$ cat src/rtl/fetch_unit_prefetch.sv
// rtl/fetch_unit_prefetch.sv - sequential instruction prefetch with redirect flush and condition-gated IR load
// Credit-based fetch into a small FIFO; a redirect flushes queued words and drops in-flight beats.
module fetch_unit_prefetch #(
    parameter int unsigned          ADDR_W     = 32,
    parameter int unsigned          DATA_W     = 32,
    parameter int unsigned          FIFO_DEPTH = 4,
    parameter logic [ADDR_W-1:0]    RESET_PC   = '0,
    parameter int unsigned          PC_STEP    = 4
) (
    input  logic              clk,
    input  logic              rst,
    output logic              imem_req,
    output logic [ADDR_W-1:0] imem_addr,
    input  logic              imem_rvalid,
    input  logic [DATA_W-1:0] imem_rdata,
    input  logic              redirect,
    input  logic [ADDR_W-1:0] redirect_pc,
    input  logic              write_ir,
    input  logic [3:0]        NZCV,
    output logic [DATA_W-1:0] IR,
    output logic [ADDR_W-1:0] ir_pc,
    output logic              W_IR_valid,
    output logic              fetch_stall
);
    localparam int unsigned PW = $clog2(FIFO_DEPTH);
    localparam int unsigned CW = PW + 1;

    logic [ADDR_W-1:0] fetch_pc_q, fetch_pc_d;
    logic [DATA_W-1:0] ir_q, ir_d;
    logic [ADDR_W-1:0] ir_pc_q, ir_pc_d;
    logic [PW-1:0]     wr_ptr_q, wr_ptr_d, rd_ptr_q, rd_ptr_d;
    logic [CW-1:0]     count_q, count_d, out_q, out_d, drop_q, drop_d;
    logic [DATA_W-1:0] fifo_data_q [FIFO_DEPTH];
    logic [ADDR_W-1:0] fifo_pc_q   [FIFO_DEPTH];

    logic              empty, credit, drop_now, push, pop, cond_ok;
    logic [DATA_W-1:0] head_data;
    logic [ADDR_W-1:0] head_pc;
    logic [3:0]        cond_c;

    assign empty     = (count_q == '0);
    assign credit    = ({1'b0, count_q} + {1'b0, out_q}) < (CW+1)'(FIFO_DEPTH);
    assign imem_req  = ~rst & ~redirect & credit;
    assign imem_addr = fetch_pc_q;
    assign head_data = fifo_data_q[rd_ptr_q];
    assign head_pc   = fifo_pc_q[rd_ptr_q];
    assign cond_c    = head_data[31:28];
    // Beats owed to a flushed stream are swallowed before anything reaches the FIFO.
    assign drop_now  = imem_rvalid & (drop_q != '0);
    assign push      = imem_rvalid & ~drop_now & ~redirect;
    assign pop       = write_ir & ~redirect & ~empty;
    assign W_IR_valid  = pop & cond_ok;
    assign fetch_stall = write_ir & empty;
    assign IR        = ir_q;
    assign ir_pc     = ir_pc_q;

    always_comb begin
        cond_ok = 1'b1;
        case (cond_c)
            4'h0:    cond_ok = NZCV[2];
            4'h1:    cond_ok = ~NZCV[2];
            4'h2:    cond_ok = NZCV[1];
            4'h3:    cond_ok = ~NZCV[1];
            4'h4:    cond_ok = NZCV[3];
            4'h5:    cond_ok = ~NZCV[3];
            4'h6:    cond_ok = NZCV[0];
            4'h7:    cond_ok = ~NZCV[0];
            4'h8:    cond_ok = NZCV[1] & ~NZCV[2];
            4'h9:    cond_ok = ~NZCV[1] | NZCV[2];
            4'hA:    cond_ok = (NZCV[3] == NZCV[0]);
            4'hB:    cond_ok = (NZCV[3] != NZCV[0]);
            4'hC:    cond_ok = ~NZCV[2] & (NZCV[3] == NZCV[0]);
            4'hD:    cond_ok = NZCV[2] | (NZCV[3] != NZCV[0]);
            default: cond_ok = 1'b1;
        endcase
    end

    always_comb begin
        fetch_pc_d = fetch_pc_q;
        ir_d       = ir_q;
        ir_pc_d    = ir_pc_q;
        wr_ptr_d   = wr_ptr_q;
        rd_ptr_d   = rd_ptr_q;
        count_d    = count_q;
        out_d      = out_q;
        drop_d     = drop_q;
        if (redirect) begin
            // Everything still in flight becomes a drop, minus a beat landing right now.
            fetch_pc_d = redirect_pc;
            wr_ptr_d   = '0;
            rd_ptr_d   = '0;
            count_d    = '0;
            out_d      = '0;
            drop_d     = drop_q + out_q - CW'(imem_rvalid);
        end else begin
            if (imem_req) begin
                fetch_pc_d = fetch_pc_q + ADDR_W'(PC_STEP);
            end
            out_d   = out_q + CW'(imem_req) - CW'(push);
            drop_d  = drop_q - CW'(drop_now);
            count_d = count_q + CW'(push) - CW'(pop);
            if (push) begin
                wr_ptr_d = wr_ptr_q + 1'b1;
            end
            if (pop) begin
                rd_ptr_d = rd_ptr_q + 1'b1;
            end
            if (W_IR_valid) begin
                ir_d    = head_data;
                ir_pc_d = head_pc;
            end
        end
    end

    always_ff @(posedge clk) begin
        if (rst) begin
            fetch_pc_q <= RESET_PC;
            ir_q       <= '0;
            ir_pc_q    <= '0;
            wr_ptr_q   <= '0;
            rd_ptr_q   <= '0;
            count_q    <= '0;
            out_q      <= '0;
            drop_q     <= '0;
        end else begin
            fetch_pc_q <= fetch_pc_d;
            ir_q       <= ir_d;
            ir_pc_q    <= ir_pc_d;
            wr_ptr_q   <= wr_ptr_d;
            rd_ptr_q   <= rd_ptr_d;
            count_q    <= count_d;
            out_q      <= out_d;
            drop_q     <= drop_d;
        end
    end

    always_ff @(posedge clk) begin
        if (push) begin
            fifo_data_q[wr_ptr_q] <= imem_rdata;
            fifo_pc_q[wr_ptr_q]   <= fetch_pc_q - ADDR_W'(PC_STEP) * ADDR_W'(out_q);
        end
    end
endmodule

$ cat config.mk
export PLATFORM = asap7
export DESIGN_NAME = fetch_unit_prefetch
export DESIGN_NICKNAME = d
export VERILOG_FILES = /design/src/rtl/fetch_unit_prefetch.sv
export SDC_FILE = /design/constraint.sdc
export NUM_CORES = 1
export LEC_CHECK = 0
export BUFFER_PORTS_ARGS = -buffer_cell BUFx2_ASAP7_75t_R
export CORE_ASPECT_RATIO = 0.7
export CORE_UTILIZATION = 48
export CORNER = WC
export DETAILED_ROUTE_END_ITERATION = 10
export MAX_ROUTING_LAYER = M5
export PLACE_DENSITY_LB_ADDON = 0.08
export SLEW_MARGIN = 25
export SYNTH_ARGS = -nofsm -noshare
export SYNTH_HDL_FRONTEND = slang
export SYNTH_SLANG_ARGS = --single-unit
export TNS_END_PERCENT = 5
$ cat constraint.sdc
# times in ps, capacitances in fF
create_clock -name clk -period 710 [get_ports clk]
set_clock_uncertainty 15 [all_clocks]
set_input_delay 142 -clock clk [delete_from_list [all_inputs] [get_ports clk]]
set_output_delay 142 -clock clk [all_outputs]
set_load 10 [all_outputs]
==> results of run 1 <==
==> how the worst max path moves through the flow <==
stage | from | to | depth (start not counted)
floorplan | rst | out_q[2] | 12
global placement | NZCV[0] | W_IR_valid | 10
detailed placement | NZCV[0] | W_IR_valid | 10
CTS | flop | W_IR_valid | 9
global route | flop | W_IR_valid | 11
finish | flop | W_IR_valid | 10
==> layout make-up <==
type / count / area, µm² / area share (%)
sequential: 367 / 107.1 / 38.82
multi-input combinational: 1287 / 125.4 / 45.43
tap: 178 / 5.190 / 1.881
inverter: 221 / 9.783 / 3.546
timing repair buffer: 243 / 19.64 / 7.118
clock inverter: 5 / 0.6415 / 0.2325
clock buffer: 32 / 8.209 / 2.975
==> layer usage <==
metal / part of all wire, % / vias to the layer above / track usage, % / wire length (µm)
M1: - / 6938 / - / -
M3: 43 / 881 / 18.52 / 2414
M5: 2.7 / 0 / 1.822 / 155
M2: 47 / 9655 / 28.54 / 2666
M4: 7.8 / 145 / 2.003 / 443
M6: 0 / 0 / - / 0
M7: 0 / - / - / 0
==> cell usage in the layout, fill, tap and decap left out, drive strengths merged, types with 6 or more instances in the layout <==
master and instances:
DFFHQN 367, AND4 10, AND3 41, INV 225, XNOR2 38, OR4 7
XOR2 7, AND2 115, OA21 44, AO211 6, AO21 421, OAI21 33
OR3 24, AND5 6, AO32 13, OA211 139, NOR2 208, AOI21 10
BUF 275, OR2 46, AO22 7, NAND2 93
==> power by group through the flow <==
| stage | Combinational, mW | Clock, mW | Sequential, mW |
|---|---|---|---|
| 2_1_floorplan | 0.276 | 0 | 0.675 |
| 3_3_place_gp | 0.308 | 0 | 0.681 |
| 3_5_place_dp | 0.310 | 0 | 0.682 |
| 4_1_cts | 0.313 | 0.366 | 0.666 |
| 5_1_grt | 0.332 | 0.380 | 0.669 |
| 6_report | 0.315 | 0.361 | 0.665 |
==> critical path: stages, from the launching register on <==
cell	delay [ps]
DFFHQNx3	133
BUFx6f	45
NAND2x1	14
OA211x2	46
AOI21x1	22
OR3x1	48
OA211x2	56
OR3x1	58
NAND2x2	33
INVx2	16
BUFx6f	34
==> cell families after synthesis <==
kind of cell             count (synthesis)  synth area share [%]
flip-flops                             367                 41.25
buffers and inverters                  442                 10.45
adder cells (fa/ha/maj)                  7                0.4946
AND/OR/NAND/NOR                        555                 19.00
XOR/XNOR                                45                 2.782
AO/OA/AOI/OAI                          680                 26.02
==> flip-flops by register name (all words and copies together) (netlist names), named ones only <==
| name | cells |
|---|---|
| fifo_data_q | 128 |
| count_q | 3 |
| out_q | 3 |
| ir_pc | 32 |
| imem_addr | 32 |
| IR | 32 |
| rd_ptr_q | 2 |
| wr_ptr_q | 2 |
| drop_q | 3 |
| fifo_pc_q | 128 |
==> what timing repair did <==
| item | 4_1_cts | 5_1_grt |
|---|---|---|
| pin swaps | 2 | 5 |
| setup endpoints to repair | 1 | 34 |
| resized for setup | 8 | 4 |
| setup buffers | 4 | 3 |
| endpoints found under the hold margin | 0 | 0 |
==> impl_summary.txt, run 1 <==
----------------------------------------------------
[Status]
  Status ... complete, but fails checks
  Violated checks ... setup timing

[Cells and area]
  Final net count ... 2219
  Summed area of non-filler cells in the final layout ... 275.9 µm²
  Number of fill cells in the layout ... 2785
  Count of placed standard cells in the final layout, fillers left out ... 2333
  Fraction of the core area covered by cells at the end of the flow ... 51.86%
  Area Growth Syn to Fin ... 6.362%
  # diodes ... 0
  Fraction of layout instances using a drive strength above 1 ... 32.20%

[Pwr]
  Switching Fraction ... 27.41%
  Sequential group share of total power ... 49.6%
  Power share of the clock group ... 26.9%
  Static leakage ... 3748 nW
  Total chip power ... 1.341 mW
  Total internal power ... 0.9701 mW
  Share of power burned in combinational logic ... 23.5%
  Net switching component of the power ... 0.3676 mW
  Worst IR drop on VDD ... 2.179 mV
  Power per Cell Area ... 4862 mW/mm²

[CTS]
  Insertion delay to the later sink of the worst-skew pair ... 133 ps
  Number of buffers inserted during clock tree synthesis ... 21
  Buffers from clock root to sink, at most ... 3
  Number of clock sinks ... 367
  TritonCTS clock tree ... done
  # hold bufs at CTS ... 0
  Reg clk slew, reported paths ... 24 ps
  Root buffer selected by CTS ... BUFx8
  Clock H-tree levels ... 1

[Critical path]
  Type of element capturing the critical path ... output port
  Maximum fanout encountered on the critical timing path ... 7
  Endpoint of the lowest-slack register-to-register path ... ir_pc[27]
  Data arrival time of the worst path ... 635 ps
  Startpoint type of the worst setup path ... flop
  Setup slack of the most critical reg-to-reg path ... 21 ps
  Number of cells on the worst reg-to-reg path ... 11
  Worst Path Class, Setup ... flop to output port
  Required time of the critical path ... 553 ps

[Place]
  Detail Placement HPWL ... 3752 µm
  Cell count after placement ... 2285
  Number of buffer cells added on primary ports ... 171
  Routability congestion estimate from global placement ... 0.6229
  Post-detailed-placement cell area ... 265.5 µm²
  Post-Place Setup Slack ... 11.43 ps

[Global route]
  Via count of the first global-routing pass ... 15590
  Sum of overflow across all layers after global routing ... 0
  First-pass GRT wire length ... 8577 µm
  GRT Resource Usage Total ... 13.53%
  Maximum number of pins on one net before global-route repair ... 67

[Yosys]
  Per-instance average area after synthesis ... 0.1238 µm²
  Leading cell type by number of instances after synthesis ... AO21x1
  Top cells by count, synth ... AO21x1 (421), DFFHQNx1 (367), INVx1 (220)
  Synthesis Warnings ... 1
  Sequential-to-total area share from yosys stat ... 41.25%
  Primary FF master, synth ... DFFHQNx1
  Cell accounting for the most synthesized area ... DFFHQNx1
  Mapped cell area ... 259.4 µm²
  Number of synthesized register bits ... 367
  Share of async-settable or async-resettable flops after synthesis ... 0%
  Number of nets produced by synthesis ... 2174
  Synth unique cells ... 38
  Share of the synthesized area in the top cell type ... 41.25%
  Syn Inst Count ... 2096
  Dominant cells by area after synthesis ... DFFHQNx1 (41%), AO21x1 (14%), NOR2x1 (7.0%)

[Floorplan]
  Number of placed I/O pins ... 172
  Width of the die ... 29.79 µm
  Number of rows created at floorplan ... 71
  Starting Density ... 48.76%
  Core area ... 532.1 µm²
  Die area ... 638.9 µm²
  Die Y-Extent ... 21.45 µm

[Timing]
  Setup repair after global routing missed its margin ... yes
  Final setup fails ... 1
  Transition time at the pin with the least slew margin ... 226.0 ps
  Slew Viols, Final ... 0
  Final hold violation count ... 0
  Post-route setup TNS ... -82.26 ps
  Crit path time final ... 792.3 ps
  Final Cycle Share ... 111.6%
  Relative max-transition margin ... 29.38%
  Achievable Freq ... 1.262 GHz
  Worst setup margin ... -82.26 ps
  Post-route worst hold slack ... 30.78 ps

[Route]
  DRC viols ... 0
  Vias per inst ... 7.552
  Drt initial violations ... 455
  Number of vias after detailed routing ... 17620
  Number of detailed-routing iterations run before antenna repair ... 5
  Residual antenna-violating net count after detailed routing ... 0
  Routed wirelength normalized by instance count ... 2.435 µm
  Total wire length after detailed routing ... 5680 µm

[Min path]
  Source of the worst hold timing path ... redirect_pc[18]
  Sink of the worst hold path ... imem_addr[18]
  Worst hold stages ... 3
  Worst Hold Class ... input pin to flop

[Flow run]
  Number of max-cap violations ... 0

----------------------------------------------------
Power figures use the tool's default switching activity.
==> run 2, diff against run 1 <==
Settings changed: ABC_AREA set to 1, CTS_BUF_LIST set to BUFx8_ASAP7_75t_R.
==> run 2 against run 1 <==
Final area grew 3.5%. Critical path depth is 2 higher. Die area is 0.57% higher. Utilization grew 1.7 points. Sequential power fell by 0.6%. Clock power increased by 10%. Clock-buffer cell count is 28 higher. Hold slack improved by 5.8 ps. Routed wire length shrank 0.16%. Area after synthesis rose by 0.61%. Global-route usage rose by 0.13 points. Power grew 4.2%. The run still ends with setup timing unresolved.
==> impl_summary.txt, run 2 <==
----------------------------------------------------
[Flow run]
  Number of max-cap violations ... 0

[Critical path]
  Endpoint of the lowest-slack register-to-register path ... ir_pc[4]
  Setup slack of the most critical reg-to-reg path ... 21 ps
  Data arrival time of the worst path ... 619 ps
  Required time of the critical path ... 553 ps
  Type of element capturing the critical path ... output port
  Worst Path Class, Setup ... flop to output port
  Maximum fanout encountered on the critical timing path ... 7
  Startpoint type of the worst setup path ... flop
  Number of cells on the worst reg-to-reg path ... 14

[Yosys]
  Per-instance average area after synthesis ... 0.1254 µm²
  Main combinational cell family by area after synthesis ... compound AO/OA/AOI/OAI gates
  Share of async-settable or async-resettable flops after synthesis ... 0%
  Post-synthesis xor/xnor area fraction ... 2.151%
  Top cells by count, synth ... AO21x1 (478), DFFHQNx1 (367), NOR2x1 (300)
  Leading cell type by number of instances after synthesis ... AO21x1
  Adder-cell area share of the yosys netlist ... 0.4413%
  Number of synthesized register bits ... 367
  Sequential-to-total area share from yosys stat ... 41.00%
  Number of nets produced by synthesis ... 2159
  Primary FF master, synth ... DFFHQNx1
  Post-synthesis compound-gate area fraction ... 26.80%
  Simple-gate portion of the synthesized area ... 22.47%
  Synth unique cells ... 35
  Syn Inst Count ... 2081
  Mapped cell area ... 261.0 µm²
  Synthesis Warnings ... 1
  Share of the synthesized area in the top cell type ... 41.00%
  Dominant cells by area after synthesis ... DFFHQNx1 (41%), AO21x1 (16%), NOR2x1 (10%)
  Cell accounting for the most synthesized area ... DFFHQNx1

[Timing]
  Post-route setup TNS ... -66.30 ps
  Final hold violation count ... 0
  Relative max-transition margin ... 37.01%
  Final Cycle Share ... 109.3%
  Setup repair after global routing missed its margin ... yes
  Final setup fails ... 1
  Slew Viols, Final ... 0
  Crit path time final ... 776.3 ps
  Transition time at the pin with the least slew margin ... 201.6 ps
  Post-route worst hold slack ... 36.58 ps
  Achievable Freq ... 1.288 GHz
  Worst setup margin ... -66.30 ps

[CTS]
  Number of buffers inserted during clock tree synthesis ... 44
  TritonCTS clock tree ... done
  Buffers from clock root to sink, at most ... 3
  Insertion delay to the later sink of the worst-skew pair ... 121 ps
  Root buffer selected by CTS ... BUFx8
  Number of clock sinks ... 367
  Clock H-tree levels ... 2
  Reg clk slew, reported paths ... 24 ps

[Floorplan]
  Die area ... 642.5 µm²
  Die Y-Extent ... 21.51 µm
  Width of the die ... 29.87 µm
  Core area ... 533.1 µm²
  Number of rows created at floorplan ... 71
  Starting Density ... 48.96%
  Number of placed I/O pins ... 172

[Min path]
  Source of the worst hold timing path ... redirect_pc[1]
  Sink of the worst hold path ... imem_addr[1]
  Worst Hold Class ... input pin to flop
  Worst hold stages ... 2

[Global route]
  Sum of overflow across all layers after global routing ... 0
  Via count of the first global-routing pass ... 16500
  First-pass GRT wire length ... 8722 µm
  Maximum number of pins on one net before global-route repair ... 69
  GRT Resource Usage Total ... 13.66%

[Cells and area]
  Top library cells by usage in the layout, fill and taps aside ... AO21x1 (478), DFFHQNx1 (363), NOR2x1 (298)
  Most common library cell in the layout ignoring fill and taps ... AO21x1
  Area Growth Syn to Fin ... 9.373%
  Number of fill cells in the layout ... 2917
  Final net count ... 2297
  Register area ... 107.1 µm²
  Fraction of layout instances using a drive strength above 1 ... 19.85%
  Fraction of the core area covered by cells at the end of the flow ... 53.55%
  # diodes ... 0
  Multi-input combinational cell area ... 135.6 µm²
  Top Registers ... fifo_data_q (128), fifo_pc_q (128)

[Place]
  Post-Place Setup Slack ... -2.252 ps
  Detail Placement HPWL ... 3787 µm
  Number of buffer cells added on primary ports ... 171
  Routability congestion estimate from global placement ... 0.6041

[Route]
  Vias per inst ... 7.360
  Routed wirelength normalized by instance count ... 2.334 µm
  Residual antenna-violating net count after detailed routing ... 0
  Number of detailed-routing iterations run before antenna repair ... 4
  Number of vias after detailed routing ... 17880
  Drt initial violations ... 348
  Total wire length after detailed routing ... 5671 µm
  DRC viols ... 0

[Pwr]
  Worst IR drop on VDD ... 1.654 mV
  Static leakage ... 3599 nW
  Power per Cell Area ... 4896 mW/mm²
  Total chip power ... 1.398 mW

[Status]
  Violated checks ... setup timing
  Status ... complete, but fails checks

----------------------------------------------------
-- run 2: cell count changes in the layout (fill, tap and decap cells not counted), moves of 56 or more --
cell     change
AND2x2      -67
AOI21x1     +94
NAND2x1    +107
OA211x2    -134
INVx1       -56
BUFx8       +57
AO21x1      +58
NOR2x1      +91
-- run 2: routing by layer --
layer	up-vias	GRT usage, %	routed length [µm]
M1	7114	-	-
M2	9782	26.87	2564
M3	787	19.56	2512
M4	201	2.480	407
M5	0	2.434	186
M6	0	-	0
M7	-	-	0
-- run 2: layout make-up --
| type | instances | area share (%) |
|---|---|---|
| clock buffers | 60 | 3.677 |
| repair inverters | 1 | 0.03064 |
| repair buffers | 244 | 6.777 |
| well taps | 178 | 1.818 |
| multi-input cells | 1411 | 47.49 |
| flip-flops and latches | 367 | 37.51 |
| inverters | 150 | 2.360 |
| clock inverters | 19 | 0.3371 |
-- run 2: worst max-delay path: stages (launching register included) --
cell	delay (ps)
DFFHQNx3	136
INVx6	27
BUFx2	33
NOR2x1	22
NOR2x1	31
NOR2x2	41
NAND2x2	30
NOR2x1	23
OAI21x1	28
OAI21x1	20
NOR2x1	21
AOI21x1	30
BUFx6f	46
-- run 2: where the power goes --
group	switching [mW]	internal, mW
Combinational	0.165	0.171
Sequential	0.0506	0.610
Clock	0.171	0.227
Total	0.386	1.01
-- run 2: cells by family (layout without fill, tap and decap cells) --
kind of cell / Yosys count / count (layout)
compound gates: 716 / 716
simple gates: 654 / 654
flops: 367 / 367
buf+inv: 303 / 474
xor+xnor: 35 / 35
fa+ha+maj: 6 / 6
-- run 2: per-stage QoR --
stage,std cells,area (µm²)
CTS,2416,284.0
detailed placement,2329,271.6
floorplan,2081,261.0
finish,2430,285.5
global route,2430,285.5
global placement,2329,271.6
-- run 2: worst max path at each step --
stage                       endpoint  slack, ps  depth (start not counted)
after floorplan           W_IR_valid         77                          7
after global placement        IR[23]         13                         13
after detailed placement    ir_pc[4]         -2                         13
after CTS                 W_IR_valid        -75                         11
after global routing      W_IR_valid        -90                         12
final                     W_IR_valid        -66                         12
-- run 2: timing repair --
| action | in CTS | in global routing |
|---|---|---|
| pin swaps | 3 | 17 |
| cloned | 2 | 1 |
| endpoints found under the setup margin | 8 | 16 |
| gates resized for setup | 11 | 11 |
| hold buffers | 0 | 0 |
| setup buffers | 6 | 13 |
==> run 3, diff against run 2 <==
Settings changed: CORE_UTILIZATION 48 to 55.
==> run 3 against run 2 <==
The run still ends with setup timing unresolved. Worst setup slack better by 18 ps. Power is 2.3% lower. Critical path depth is 1 lower. Clock-buffer cell count is 10 lower. Combinational power is 2% higher. Global-route usage is 1.1 points higher. Sequential share of layout area is 0.063 points lower. Hold slack better by 3.7 ps. Critical path type unchanged. Largest power group unchanged.
==> impl_summary.txt, run 3 (synthesis gave the netlist of run 2 again) <==
----------------------------------------------------
[Cells and area]
  Multi-input combinational cell area ... 135.6 µm²
  Number of fill cells in the layout ... 2554
  Final net count ... 2321
  Top library cells by usage in the layout, fill and taps aside ... AO21x1 (478), DFFHQNx1 (363), NOR2x1 (298)
  Register area ... 107.1 µm²
  # diodes ... 0
  Area Growth Syn to Fin ... 9.558%
  Fraction of layout instances using a drive strength above 1 ... 20.26%
  Most common library cell in the layout ignoring fill and taps ... AO21x1
  Top Registers ... fifo_data_q (128), fifo_pc_q (128)

[Status]
  Status ... complete, but fails checks
  Violated checks ... setup timing

[CTS]
  # hold bufs at CTS ... 0
  Clock H-tree levels ... 2
  Insertion delay to the later sink of the worst-skew pair ... 119 ps
  TritonCTS clock tree ... done
  Number of buffers inserted during clock tree synthesis ... 44
  Reg clk slew, reported paths ... 23 ps
  Root buffer selected by CTS ... BUFx8
  Number of clock sinks ... 367
  Buffers from clock root to sink, at most ... 3

[Critical path]
  Data arrival time of the worst path ... 602 ps
  Startpoint type of the worst setup path ... flop
  Maximum fanout encountered on the critical timing path ... 6
  Type of element capturing the critical path ... output port
  Worst Path Class, Setup ... flop to output port
  Required time of the critical path ... 553 ps

[Route]
  DRC viols ... 0
  Number of detailed-routing iterations run before antenna repair ... 4
  Number of vias after detailed routing ... 18060
  Vias per inst ... 7.404
  Total wire length after detailed routing ... 5464 µm
  Residual antenna-violating net count after detailed routing ... 0
  Drt initial violations ... 420
  Routed wirelength normalized by instance count ... 2.240 µm

[Timing]
  Post-route worst hold slack ... 40.28 ps
  Setup repair after global routing missed its margin ... yes
  Final setup fails ... 1
  Final Cycle Share ... 106.9%
  Transition time at the pin with the least slew margin ... 249.0 ps
  Relative max-transition margin ... 22.20%
  Final hold violation count ... 0
  Slew Viols, Final ... 0
  Worst setup margin ... -48.79 ps
  Post-route setup TNS ... -48.79 ps
  Crit path time final ... 758.8 ps
  Achievable Freq ... 1.318 GHz

[Flow run]
  Number of max-cap violations ... 0

[Global route]
  M4 track demand over resource ... 3.226%
  GRT Resource Usage Total ... 14.74%
  Global Route M2 Usage ... 29.32%
  Grt peak-use layer ... M2
  First-pass GRT wire length ... 8499 µm
  Sum of overflow across all layers after global routing ... 0
  M3 Track Usage GR ... 20.80%
  Via count of the first global-routing pass ... 16330
  Maximum number of pins on one net before global-route repair ... 69

[Pwr]
  Static leakage ... 3623 nW
  Power per Cell Area ... 4773 mW/mm²
  Worst IR drop on VDD ... 1.782 mV

[Floorplan]
  Number of rows created at floorplan ... 67
  Core area ... 469.9 µm²
  Die area ... 567.1 µm²
  Die Y-Extent ... 20.23 µm
  Starting Density ... 55.55%
  Number of placed I/O pins ... 172
  Width of the die ... 28.04 µm

[Place]
  Routability congestion estimate from global placement ... 0.6245
  Number of buffer cells added on primary ports ... 171
  Detail Placement HPWL ... 3758 µm

[Min path]
  Worst Hold Class ... input pin to flop

----------------------------------------------------
==> run 3: cell types whose count changed in the layout (fill, tap and decap cells not counted), sizes merged <==
cell,change
BUF,+15
INV,+4
==> run 3: repair_timing <==
action	CTS	global route
resized for setup	10	5
setup buffers	16	14
pin swaps	6	14
hold endpoints to repair	0	0
gates cloned	1	0
setup endpoints to repair	1	1
==> run 3: worst paths after layout <==
kind / start / to / slack, ps / depth (start not counted)
worst max-delay path: flop / W_IR_valid / -49 / 11
worst min register to register: fifo_pc_q[0][28] / fifo_pc_q[0][28] / 60 / 1
worst max register to register: flop / IR[5] / 19 / 14
worst min-delay path: redirect_pc[22] / imem_addr[22] / 40 / 3
==> run 3: cell type report <==
class | count | area share, %
multi-input combinational | 1411 | 47.40
sequential | 367 | 37.45
timing repair buffer | 269 | 7.633
clock buffer | 50 | 3.059
inverter | 150 | 2.350
tap | 168 | 1.713
clock inverter | 24 | 0.3926
==> run 3: worst max-delay path: stages, from the launching register on <==
cell,delay (ps)
DFFHQNx3,134
BUFx6f,47
OAI21x1,31
NOR2x2,37
OAI21x1,34
AOI21x1,25
NOR2x1,27
AND2x2,38
INVx1,14
NAND2x1,21
AOI21x1,25
BUFx6f,43
==> run 3: where the power goes <==
part           switching [mW]  internal (mW)
Clock                   0.166          0.191
Sequential             0.0518          0.610
Combinational           0.166          0.176
==> run 3: layer usage <==
layer | vias up | share of wire, % | routed length (µm)
M1 | 7157 | - | -
M2 | 9796 | 43 | 2352
M6 | 0 | 0 | 0
M7 | - | 0 | 0
M4 | 193 | 9.4 | 512
M5 | 0 | 2.9 | 161
M3 | 913 | 45 | 2437
==> run 3: metrics by stage <==
step	total power, mW	setup WS (ps)	instance area, µm²	utilization (%)	cells
after detailed placement	1.009	34.10	272.8	58.06	2332
final	1.365	-48.79	286.0	60.86	2439
after global routing	1.407	-73.36	286.0	60.86	2439
after global placement	1.006	42.79	272.1	57.90	2328
after CTS	1.358	-50.04	284.4	60.52	2423
after floorplan	0.9671	77.27	261.0	-	2081
